==> src/rtl/seq_gen_param.sv <==
// Parametrised serial sequence generator: streams a captured pattern MSB-first.
// Optional LFSR mode (mode 11) is built only when SEQ_GEN_LFSR_EN is defined.
module seq_gen_param #(
   parameter int WIDTH = 16,
   parameter int CNT_W = 8
`ifdef SEQ_GEN_LFSR_EN
   ,
   parameter logic [WIDTH-1:0] LFSR_TAPS = 'hB400
`endif
) (
   input  logic                         clk,
   input  logic                         rst_n,
   input  logic                         start,
   input  logic                         stop,
   input  logic [WIDTH-1:0]             pattern,
   input  logic [$clog2(WIDTH+1)-1:0]   len,
   input  logic [1:0]                   mode,
   input  logic [CNT_W-1:0]             repeat_cnt,
   output logic                         data_out,
   output logic                         valid,
   output logic                         busy,
   output logic                         done
);

   localparam int LW = $clog2(WIDTH+1);
   localparam int IW = $clog2(WIDTH);

   typedef enum logic [1:0] {
      S_IDLE,
      S_SHIFT,
      S_DONE
   } state_t;

   state_t             r_state;
   state_t             w_next;
   logic [WIDTH-1:0]   r_pat;
   logic [IW-1:0]      r_idx;
   logic [IW-1:0]      r_last;
   logic [1:0]         r_mode;
   logic [CNT_W-1:0]   r_rep;

   logic [LW-1:0]      w_len;
   logic [IW-1:0]      w_last;
   logic               w_accept;
   logic               w_eop;
   logic               w_reload;
   logic               w_lfsr_mode;
   logic               w_bit;

   // Out-of-range lengths fall back to the full pattern width
   assign w_len = (len == '0 || len > LW'(WIDTH)) ? LW'(WIDTH) : len;
   assign w_last   = IW'(w_len - LW'(1));
   assign w_accept = (r_state == S_IDLE) && start && !stop;
   assign w_eop    = (r_idx == '0);
   assign w_reload = (r_mode == 2'b10) ||
                     ((r_mode == 2'b01) && (r_rep != '0));

`ifdef SEQ_GEN_LFSR_EN
   logic [WIDTH-1:0]   r_lfsr;

   assign w_lfsr_mode = (r_mode == 2'b11);
   assign w_bit = w_lfsr_mode ? r_lfsr[WIDTH-1] : r_pat[r_idx];
`else
   assign w_lfsr_mode = 1'b0;
   assign w_bit = r_pat[r_idx];
`endif

   always_ff @(posedge clk or negedge rst_n) begin
      if (!rst_n) begin
         r_state <= S_IDLE;
      end else begin
         r_state <= w_next;
      end
   end

   always_comb begin
      w_next = r_state;
      unique case (r_state)
         S_IDLE: begin
            if (w_accept) w_next = S_SHIFT;
         end
         S_SHIFT: begin
            if (stop) begin
               w_next = S_IDLE;
            end else if (!w_lfsr_mode && w_eop) begin
               w_next = w_reload ? S_SHIFT : S_DONE;
            end
         end
         S_DONE: begin
            w_next = S_IDLE;
         end
         default: begin
            w_next = S_IDLE;
         end
      endcase
   end

   always_comb begin
      valid    = (r_state == S_SHIFT);
      busy     = (r_state != S_IDLE);
      done     = (r_state == S_DONE);
      data_out = valid & w_bit;
   end

   always_ff @(posedge clk or negedge rst_n) begin
      if (!rst_n) begin
         r_pat  <= '0;
         r_idx  <= '0;
         r_last <= '0;
         r_mode <= '0;
         r_rep  <= '0;
`ifdef SEQ_GEN_LFSR_EN
         r_lfsr <= '0;
`endif
      end else if (w_accept) begin
         r_pat  <= pattern;
         r_idx  <= w_last;
         r_last <= w_last;
         r_mode <= mode;
         r_rep  <= repeat_cnt;
`ifdef SEQ_GEN_LFSR_EN
         r_lfsr <= (pattern == '0) ? '1 : pattern;
`endif
      end else if (r_state == S_SHIFT && !stop) begin
         if (w_eop) begin
            r_idx <= r_last;
            if (r_mode == 2'b01 && r_rep != '0) begin
               r_rep <= r_rep - 1'b1;
            end
         end else begin
            r_idx <= r_idx - 1'b1;
         end
`ifdef SEQ_GEN_LFSR_EN
         if (w_lfsr_mode) begin
            r_lfsr <= {r_lfsr[WIDTH-2:0], ^(r_lfsr & LFSR_TAPS)};
         end
`endif
      end
   end

endmodule

==> config.mk <==
export PLATFORM = ihp-sg13g2
export DESIGN_NAME = seq_gen_param
export DESIGN_NICKNAME = d
export VERILOG_FILES = /design/src/rtl/seq_gen_param.sv
export SDC_FILE = /design/constraint.sdc
export NUM_CORES = 1
export LEC_CHECK = 0
export BUFFER_PORTS_ARGS = -buffer_cell sg13g2_buf_2
export CORE_ASPECT_RATIO = 0.8
export CORE_MARGIN = 22
export CORE_UTILIZATION = 40
export CTS_BUF_LIST = sg13g2_buf_8
export CTS_CLUSTER_SIZE = 4
export DETAILED_ROUTE_END_ITERATION = 10
export GPL_ROUTABILITY_DRIVEN = 0
export PLACE_DENSITY_LB_ADDON = 0.15
export SYNTH_ARGS = -nofsm -noshare
export SYNTH_HDL_FRONTEND = slang
export SYNTH_SLANG_ARGS = --single-unit
export TNS_END_PERCENT = 30
==> constraint.sdc <==
create_clock -name clk -period 2.55 [get_ports clk]
set_input_delay 0.3825 -clock clk [delete_from_list [all_inputs] [get_ports clk]]
set_output_delay 0.3825 -clock clk [all_outputs]
set_load 0.02 [all_outputs]
# Word level (Yosys, flattened, before mapping)
# Index checks and enable logic that the tools add are counted.
totals:
  ff_bits: 36
  inputBits: 35
  out_inout_bits: 4
  wordCells: 50
classes:
  n_addsub: 3
  order_cmp: 2
  eq_ne: 6
  muxes: 15
  bitwise: 1
  reduce_logical: 17
ops:
  columns: ["operator", "count"]
  rows:
  - ["$mux 8", 4]
  - ["$mux 4", 4]
  - ["$mux 2", 4]
  - ["$reduce_bool 2->1", 4]
  - ["$reduce_bool 8->1", 1]
  - ["$sub 4x1->4 const B", 2]
  - ["$sub 8x1->8 const B", 1]
  - ["$gt 5x5->1 const B", 1]
  - ["$logic_not 5->1", 1]
  - ["$lt 4x5->1 const B", 1]
  - ["$bmux 1 s4", 1]
  - ["$eq 2x1->1 const B", 2]
  - ["$eq 2x2->1 const B", 2]
  - ["$logic_and 1x1->1", 4]
  - ["$logic_not 4->1", 1]
  - ["$pmux 2 s2", 1]
  - ["$ne 3x2->1 const B", 1]
  - ["$reduce_and 3->1", 1]
  - ["$logic_not 2->1", 1]
  - ["$logic_or 1x1->1", 2]
  - ["$ne 2x2->1 const B", 1]
  - ["$reduce_and 2->1", 1]
  - ["$and 1x1->1", 1]
  - ["$logic_not 1->1", 1]
  - ["$mux 1", 1]

# Logic depth before layout (Yosys ltp)
# Gate-level depths: netlist of run 1.
logic_depth:
  word_depth: 7
  mapped_depth: 6

# Worst setup path after synthesis of run 1
# Ideal clock, no wire load.
synth_timing:
  path_kind: "input -> register"
  startpoint: "input start"
  endpoint: "register r_pat[13]"
  setup_ps: 122
  arrival_ps: 1066
  required_ps: 2428
  setup_slack_ps: 1362
  cell_stages: 5
  path_buffers: 2
  path_cell_list: "nor2b_1 and2_1 buf_1 buf_1 mux2_1"
synth_between:
  elab_chain_cells: 2
synth_rtl:
  columns: ["element", "line", "source"]
  rows:
  - ["start, declared", "13", "input logic start,"]
  - ["$logic_and 1x1->1 (2 in series)", "53", "assign w_accept = (r_state == S_IDLE) && start && !stop;"]
  - ["end signal, assigned", "116", "r_pat <= pattern;"]
  - ["end, declared", "36", "logic [WIDTH-1:0] r_pat;"]
# No other way between the ends.
# A chain may end at the register's enable or synchronous reset.

# Worst setup path after layout of run 1
layout_timing:
  startpoint: "register r_idx[2]"
  endpoint: "output data_out"
layout_between:
  elab_chain_cells: 3
layout_rtl:
  columns: ["element", "line", "source"]
  rows:
  - ["start, declared", "37", "logic [IW-1:0] r_idx;"]
  - ["start signal, assigned", "117", "r_idx <= w_last;"]
  - ["start signal, assigned", "126", "r_idx <= r_last;"]
  - ["start signal, assigned", "131", "r_idx <= r_idx - 1'b1;"]
  - ["$bmux 1 s4", "65", "assign w_bit = r_pat[r_idx];"]
  - ["$mux 1 (implied by the code)", "65", null]
  - ["$and 1x1->1", "102", "data_out = valid & w_bit;"]
  - ["end, declared", "19", "output logic data_out,"]
# No other way between the ends. The select of a mux whose other input is x is not followed.

==> impl_metrics.json, run 1 <==
{
  "cp_max_fo": 7,
  "synth_area_leader_cell": "dfrbpq_1",
  "initialDrtViolationCount": 105,
  "drc": 0,
  "portBuffers": 38,
  "drtPass1Iterations": 4,
  "finalWorstSetupSlack_ns": 0.974,
  "tapcell.inserted": 0,
  "grt_pass1_wl_um": 10200,
  "grt-ovfl-total": 0,
  "max_freq_ghz": 0.635,
  "p_seq_share_pct": 59.7,
  "vias_per_cell": 6.15,
  "cp.arrival_ns": 1.19,
  "worst_slew_pin_slew_ns": 0.300,
  "die_y_um": 126,
  "setup_viol_count_final": 0,
  "critPathMostFrequentCell": "mux4_1",
  "cts_tree": "built",
  "p_sw_share_pct": 19.3,
  "path_clk_slew_ns": 0.03,
  "ys_ff_latch": 36,
  "final-max-slew-violation-count": 0,
  "hold_buffers": 0,
  "post-place-ws_ns": 0.870,
  "antenna_cells": 0,
  "finClkSkew_ns": 0.00241,
  "clkPwrFrac_pct": 25.4,
  "seq_area_frac_synth_pct": 52.2,
  "peakVddDrop_uv": 4570,
  "worstPathRequired_ns": 2.17,
  "cp-start-kind": "register",
  "wl_metal2_um": 3360,
  "yosys_warnings": 1,
  "die_w_um": 147,
  "synth_top_area_share_pct": 52.2,
  "cp_cell_sequence": "mux4_1 > mux4_1 > and2_1 > buf_2",
  "intPower_mw": 1.32,
  "syn_inst": 170,
  "period_share_pct": 61.8,
  "cts_sinks": 36,
  "synth_area_leaders": "dfrbpq_1, mux2_1, mux4_1, a21oi_1, o21ai_1",
  "p_total_mw": 1.63,
  "fill_cells": 468,
  "ys_top_cells_by_count": "dfrbpq_1, mux2_1, inv_1, a21oi_1, o21ai_1",
  "comb_power_share_pct": 14.8,
  "routed-via-count": 1378,
  "layout.nets": 257,
  "syn_area_per_cell_um2": 19.9,
  "synth-main-ff-cell": "dfrbpq_1",
  "drv_fanout": 0,
  "clockBufferDepth": 2,
  "p_per_area_nw_per_um2": 414,
  "postCtsResizedCells": 0,
  "metal4WireLength_um": 52,
  "grt_start_max_net_pins": 9,
  "die_area_um2": 18500,
  "finalCriticalPeriod_ns": 1.58,
  "cts_setup_buffers": 0,
  "finalWirelength_um": 6430,
  "critPathCaptureType": "output pin",
  "p_sw_mw": 0.316,
  "drive_gt1_share_pct": 23.2,
  "antenna_found_initial": 0,
  "worst-setup-path-type": "reg -> out",
  "grt_pass1_vias": 1545,
  "slowest_delay_ns": 0.35,
  "fin_setup_tns_ns": 0,
  "rsz0062_at_grt": "no",
  "grt.total_usage_pct": 5.06,
  "wl_per_cell_um": 28.7,
  "metal3_length_um": 3020,
  "hold_violations": 0,
  "cellLeakagePower_nw": 284,
  "numCtsBuffers": 9,
  "h-tree-depth": 3,
  "hpwl_um": 5160,
  "synth_nets": 205,
  "whs_ns": 0.299,
  "initial_core_util_pct": 41.6,
  "coreArea_um2": 8120,
  "maxCapViolCount": 0,
  "cp_slowest_cell": "dfrbpq_1",
  "rows": 21,
  "status": "complete, no violations",
  "clock_latency_ns": 0.17,
  "drtAntennaViolNets": 0,
  "max_slew_margin_pct": 88.0,
  "root_buffer": "buf_8",
  "yosysUniqueCellTypes": 31,
  "io_pins": 39,
  "synth_area_um2": 3380,
  "hp-class": "reg -> reg",
  "yosysMostFrequentCell": "dfrbpq_1",
  "area_growth_syn_to_layout_pct": 16.8
}
-- flip-flops by register name, summed over array words and instances, names as in the netlist --
register  flops
r_rep         8
r_state       2
r_pat        16
r_last        4
r_idx         4
r_mode        2
-- layout by cell type (no fill, tap or decap), drive strengths merged, types with 4 or more instances in the layout --
cell and count:
nor4 5, buf 58, mux2 20, a21oi 15, o21ai 11, dfrbpq 36
a22oi 7, nor3 8, inv 20, mux4 5, nand2 6, nor2b 4
or2 5
-- kinds of logic (layout without fill, tap and decap cells) --
| logic type | Yosys count | in the layout | share of synthesized area, % |
|---|---|---|---|
| XOR/XNOR | 2 | 2 | 0.859 |
| AND/OR/NAND/NOR | 46 | 46 | 14.5 |
| flip-flops | 36 | 36 | 52.2 |
| buffers and inverters | 24 | 78 | 5.26 |
| AO/OA/AOI/OAI | 37 | 37 | 10.8 |
| multiplexers | 25 | 25 | 16.4 |
-- final timing paths --
check                                        from                endpoint  slack, ns  cells past startpoint
max reg2reg                r_state[0]$_DFFE_PN0P_    r_pat[9]$_DFFE_PN0P_       1.14                      5
min                         r_last[2]$_DFFE_PN0P_   r_last[2]$_DFFE_PN0P_       0.30                      2
min reg2reg                 r_last[2]$_DFFE_PN0P_   r_last[2]$_DFFE_PN0P_       0.30                      2
min in group asynchronous                   rst_n    r_pat[8]$_DFFE_PN0P_       0.45                      1
max                          r_idx[2]$_DFFE_PN0P_                data_out       0.97                      4
max in group asynchronous                   rst_n  r_state[1]$_DFFE_PN0P_       1.61                      3
-- power groups by stage --
| stage | Clock, mW | Sequential (mW) | Combinational [mW] |
|---|---|---|---|
| 6_report | 0.416 | 0.976 | 0.242 |
| 5_1_grt | 0.445 | 0.990 | 0.265 |
| 4_1_cts | 0.422 | 0.979 | 0.244 |
| 3_5_place_dp | 0 | 0.984 | 0.242 |
| 3_3_place_gp | 0 | 0.980 | 0.239 |
| 2_1_floorplan | 0 | 0.947 | 0.207 |
-- worst max-delay path: cells and delay by family (launching register included) --
family / cells / cell delay, ns
buf+inv: 1 / 0.09
flops: 1 / 0.35
mux: 2 / 0.50
simple gates: 1 / 0.08
-- area by class of cell --
type                            count  area [µm²]  share of cell area, %
Inverter                           16        87.1                   2.21
Multi-Input combinational cell    110        1440                   36.4
Sequential cell                    36        1760                   44.7
Timing Repair Buffer               49         425                   10.8
Clock inverter                      4        21.8                  0.552
Clock buffer                        9         212                   5.38
-- layer usage --
metal   up-vias  part of all wire [%]  track usage [%]
Metal2      612                    52             12.3
Metal5        -                     0                0
Metal3       13                    47             8.39
Metal4        0                  0.81                0
Metal1      753                     -                -
-- metrics by stage --
step                instance area, µm²  std cells  utilization, %
detailed placement                3710        211            45.7
global placement                  3710        211            45.7
global route                      3950        224            48.6
finish                            3950        224            48.6
CTS                               3950        224            48.6
floorplan                         3380        170               -
No activity file was read; power rests on OpenSTA's default activity.
==> run 2: changes to the inputs <==
==> constraint.sdc (replaced) <==
create_clock -name clk -period 1.6 [get_ports clk]
set_input_delay 0.24 -clock clk [delete_from_list [all_inputs] [get_ports clk]]
set_output_delay 0.24 -clock clk [all_outputs]
set_load 0.02 [all_outputs]
==> impl_metrics.json, run 2 (synthesized netlist as in run 1, its figures left out) <==
{
  "status": "complete, no violations",
  "root_buffer": "buf_8",
  "cp_max_fo": 7,
  "vias_per_cell": 6.24,
  "top_register": "r_pat",
  "peakVddDrop_uv": 3920,
  "die_w_um": 147,
  "most-common-layout-cells": "buf_2, dfrbpq_1, inv_1, mux2_1, a21oi_1",
  "layout.nets": 259,
  "hp-start": "repeat_cnt[0]",
  "routed-via-count": 1410,
  "whs_path_depth": 3,
  "cp_cell_sequence": "mux4_1 > mux4_1 > and2_1 > buf_2",
  "cp.arrival_ns": 1.18,
  "max_slew_margin_pct": 87.8,
  "drv_fanout": 0,
  "antenna_found_initial": 0,
  "clockBufferDepth": 2,
  "grt.total_usage_pct": 5.00,
  "worst_slew_pin_slew_ns": 0.307,
  "reg_top3": "r_pat x16, r_rep x8",
  "rrSetupSlack_ns": 0.32,
  "r2r_cells": 4,
  "grt_start_max_net_pins": 9,
  "final-max-slew-violation-count": 0,
  "hold_end": "r_rep[0]$_DFFE_PN0P_",
  "dpl_cell_area_um2": 3740,
  "fin_area_um2": 3980,
  "die_y_um": 126,
  "rows": 21,
  "io_pins": 39,
  "hpwl_um": 5070,
  "grt-ovfl-total": 0,
  "drive_gt1_share_pct": 23.9,
  "die_area_um2": 18500,
  "post-place-ws_ns": 0.316,
  "postCtsResizedCells": 0,
  "largest_reg_flops": 16,
  "layout_commonest_cell": "buf_2",
  "tapcell.inserted": 0,
  "initial_core_util_pct": 41.6,
  "h-tree-depth": 3,
  "max_freq_ghz": 0.706,
  "grt_pass1_vias": 1563,
  "finalCriticalPeriod_ns": 1.42,
  "finalWirelength_um": 6400,
  "cts_setup_buffers": 0,
  "r2r-start": "r_idx[0]$_DFFE_PN0P_",
  "worstPathRequired_ns": 1.36,
  "r2r_end": "r_rep[4]$_DFFE_PN0P_",
  "p_per_area_nw_per_um2": 659,
  "period_share_pct": 88.5,
  "whs_ns": 0.243,
  "fill_cells": 473,
  "initialDrtViolationCount": 76,
  "fin_setup_tns_ns": 0,
  "clock_latency_ns": 0.17,
  "hp-class": "in -> reg",
  "drtPass1Iterations": 4,
  "critPathMostFrequentCell": "mux4_1",
  "wl_per_cell_um": 28.3,
  "cp_slowest_cell": "dfrbpq_1",
  "area_growth_syn_to_layout_pct": 17.8,
  "critPathTopFamily": "multiplexers",
  "finClkSkew_ns": 0.00288,
  "maxCapViolCount": 0,
  "cts_sinks": 36,
  "cts_tree": "built",
  "antenna_cells": 0,
  "cellLeakagePower_nw": 281,
  "drc": 0,
  "path_clk_slew_ns": 0.03,
  "grt_pass1_wl_um": 10000,
  "hold_violations": 0,
  "crit_buf_inv": 1,
  "coreArea_um2": 8120,
  "rsz0062_at_grt": "no",
  "portBuffers": 38,
  "finalWorstSetupSlack_ns": 0.185,
  "dp_cells": 213,
  "hold_buffers": 0,
  "slowest_delay_ns": 0.34,
  "critPathCaptureType": "output pin",
  "numCtsBuffers": 9,
  "worst-setup-path-type": "reg -> out",
  "drtAntennaViolNets": 0,
  "layout.cells.non_filler": 226,
  "setup_viol_count_final": 0,
  "cp-start-kind": "register"
}
[run 2: cell types whose count changed in the layout (fill, tap and decap cells not counted), sizes merged]
cell	delta
buf	+2
[run 2: per-layer routing]
metal / global-route usage (%) / up-vias / routed length (µm)
Metal1: - / 755 / -
Metal2: 12.1 / 640 / 3360
Metal3: 8.39 / 15 / 2990
Metal4: 0 / 0 / 44
Metal5: 0 / - / 0
[run 2: area by class of cell]
class	count	area [µm²]	share of cell area, %
Multi-Input combinational cell	110	1440	36.1
Sequential cell	36	1760	44.3
Clock buffer	9	212	5.34
Inverter	16	87.1	2.19
Timing Repair Buffer	51	457	11.5
Clock inverter	4	21.8	0.547
[run 2: metrics by stage]
step,power (mW),util (%)
final,2.62,49.0
after detailed placement,1.96,46.1
after global routing,2.72,49.0
after global placement,1.95,46.1
after floorplan,1.84,-
after CTS,2.63,49.0
[run 2: worst max path at each step]
stage                         start                    to  cells after the start
3_5_place_dp   r_idx[0]$_DFFE_PN0P_  r_rep[4]$_DFFE_PN0P_                      4
3_3_place_gp   r_idx[0]$_DFFE_PN0P_  r_rep[4]$_DFFE_PN0P_                      4
5_1_grt        r_idx[2]$_DFFE_PN0P_              data_out                      4
2_1_floorplan  r_idx[0]$_DFFE_PN0P_  r_rep[6]$_DFFE_PN0P_                      6
4_1_cts        r_idx[2]$_DFFE_PN0P_              data_out                      4
6_report       r_idx[2]$_DFFE_PN0P_              data_out                      4
[run 2: worst min-delay path: cells and delay by family]
family | cells | cell delay (ns)
buffers and inverters | 2 | 0.09
AO/OA/AOI/OAI | 1 | 0.05
[run 2: power by group]
group	internal, mW	switching, mW
logic	0.242	0.149
registers	1.44	0.116
clock network	0.420	0.253
total	2.10	0.518
==> run 3: changes to the inputs <==
--- a/config.mk
+++ b/config.mk
@@ -8,7 +8,7 @@
 export BUFFER_PORTS_ARGS = -buffer_cell sg13g2_buf_2
 export CORE_ASPECT_RATIO = 0.8
 export CORE_MARGIN = 22
-export CORE_UTILIZATION = 40
+export CORE_UTILIZATION = 45
 export CTS_BUF_LIST = sg13g2_buf_8
 export CTS_CLUSTER_SIZE = 4
 export DETAILED_ROUTE_END_ITERATION = 10
==> impl_metrics.json, run 3 (synthesized netlist as in run 1, its figures left out) <==
{
  "setup_viol_count_final": 0,
  "fin_util_pct": 54.1,
  "grt.total_usage_pct": 5.29,
  "path_clk_slew_ns": 0.03,
  "drtPass1Iterations": 4,
  "wl_per_cell_um": 27.3,
  "die_w_um": 141,
  "numCtsBuffers": 9,
  "clock_latency_ns": 0.17,
  "vias_per_cell": 6.07,
  "grt_start_max_net_pins": 9,
  "drc": 0,
  "cts_tree": "built",
  "finalCriticalPeriod_ns": 1.43,
  "grt-ovfl-total": 0,
  "cts_sinks": 36,
  "post-place-ws_ns": 0.286,
  "h-tree-depth": 3,
  "metal3_length_um": 2940,
  "rsz0062_at_grt": "no",
  "antenna_found_initial": 0,
  "fill_cells": 415,
  "worstPathRequired_ns": 1.36,
  "hold_buffers": 0,
  "area_growth_syn_to_layout_pct": 16.8,
  "hp-class": "in -> reg",
  "finalWirelength_um": 6110,
  "routed-via-count": 1360,
  "initialDrtViolationCount": 50,
  "wl_metal2_um": 3160,
  "io_pins": 39,
  "largest_reg_flops": 16,
  "max_freq_ghz": 0.697,
  "tapcell.inserted": 0,
  "finalWorstSetupSlack_ns": 0.166,
  "metal4WireLength_um": 15,
  "grt_pass1_vias": 1550,
  "die_area_um2": 17100,
  "peakVddDrop_uv": 6890,
  "root_buffer": "buf_8",
  "drtAntennaViolNets": 0,
  "drv_fanout": 0,
  "worst-setup-path-type": "reg -> out",
  "portBuffers": 38,
  "postCtsResizedCells": 0,
  "p_per_area_nw_per_um2": 658,
  "hpwl_um": 4940,
  "dpl_cell_area_um2": 3710,
  "coreArea_um2": 7290,
  "worst_slew_pin_slew_ns": 0.314,
  "layout_commonest_cell": "buf_2",
  "cellLeakagePower_nw": 231,
  "fin_area_um2": 3950,
  "final-max-slew-violation-count": 0,
  "drive_gt1_share_pct": 23.2,
  "period_share_pct": 89.6,
  "cts_setup_buffers": 0,
  "top_register": "r_pat",
  "most-common-layout-cells": "buf_2, dfrbpq_1, inv_1, mux2_1, a21oi_1",
  "max_slew_margin_pct": 87.5,
  "antenna_cells": 0,
  "clockBufferDepth": 2,
  "critPathCaptureType": "output pin",
  "cp_max_fo": 7,
  "cp.arrival_ns": 1.19,
  "p_total_mw": 2.60,
  "layout.nets": 257,
  "maxCapViolCount": 0,
  "hold_violations": 0,
  "fin_setup_tns_ns": 0,
  "reg_top3": "r_pat x16, r_rep x8",
  "initial_core_util_pct": 46.3,
  "cp-start-kind": "register",
  "grt_pass1_wl_um": 9770,
  "status": "complete, no violations",
  "die_y_um": 122,
  "finClkSkew_ns": 0.00369,
  "rows": 20
}
run 3: changes by cell type in the layout (fill, tap and decap cells not counted), sizes merged:
cell	change
buf	-2
run 3: per-stage QoR:
| stage | hold slack [ns] | std cells |
|---|---|---|
| floorplan | 0.270 | 170 |
| global placement | 0.282 | 211 |
| detailed placement | 0.293 | 211 |
| CTS | 0.241 | 224 |
| global route | 0.245 | 224 |
| finish | 0.245 | 224 |
run 3: where the power goes:
group / internal (mW) / switching [mW] / total, mW
Clock: 0.419 / 0.238 / 0.658
Combinational: 0.238 / 0.147 / 0.385
Sequential: 1.44 / 0.113 / 1.56
Total: 2.10 / 0.498 / 2.60
run 3: per-layer routing:
layer / track usage (%) / vias to the layer above / share of wire, %
Metal5: 0 / - / 0
Metal4: 0 / 0 / 0.25
Metal3: 8.92 / 4 / 48
Metal2: 12.8 / 603 / 52
Metal1: - / 753 / -
run 3: worst max-delay path, cell delays in order (launching register included):
cell and delay (ns):
dfrbpq_1 0.35, mux4_1 0.31, mux4_1 0.20, and2_1 0.08
buf_2 0.09
run 3: worst paths after layout:
| kind | end | cells after the start | start | slack, ns |
|---|---|---|---|---|
| min in group asynchronous | r_idx[2]$_DFFE_PN0P_ | 1 | rst_n | 0.31 |
| worst max register to register | r_rep[4]$_DFFE_PN0P_ | 4 | r_idx[0]$_DFFE_PN0P_ | 0.30 |
| max in group asynchronous | r_pat[2]$_DFFE_PN0P_ | 3 | rst_n | 0.90 |
| worst max-delay path | data_out | 4 | r_idx[2]$_DFFE_PN0P_ | 0.17 |
| worst min-delay path | r_rep[0]$_DFFE_PN0P_ | 3 | repeat_cnt[0] | 0.24 |
| worst min register to register | r_last[3]$_DFFE_PN0P_ | 2 | r_last[3]$_DFFE_PN0P_ | 0.30 |
run 3: area by class of cell:
cell class,instances,area [µm²],area share (%)
Sequential cell,36,1760,44.7
Clock inverter,4,21.8,0.552
Clock buffer,9,212,5.38
Inverter,16,87.1,2.21
Timing Repair Buffer,49,425,10.8
Multi-Input combinational cell,110,1440,36.4
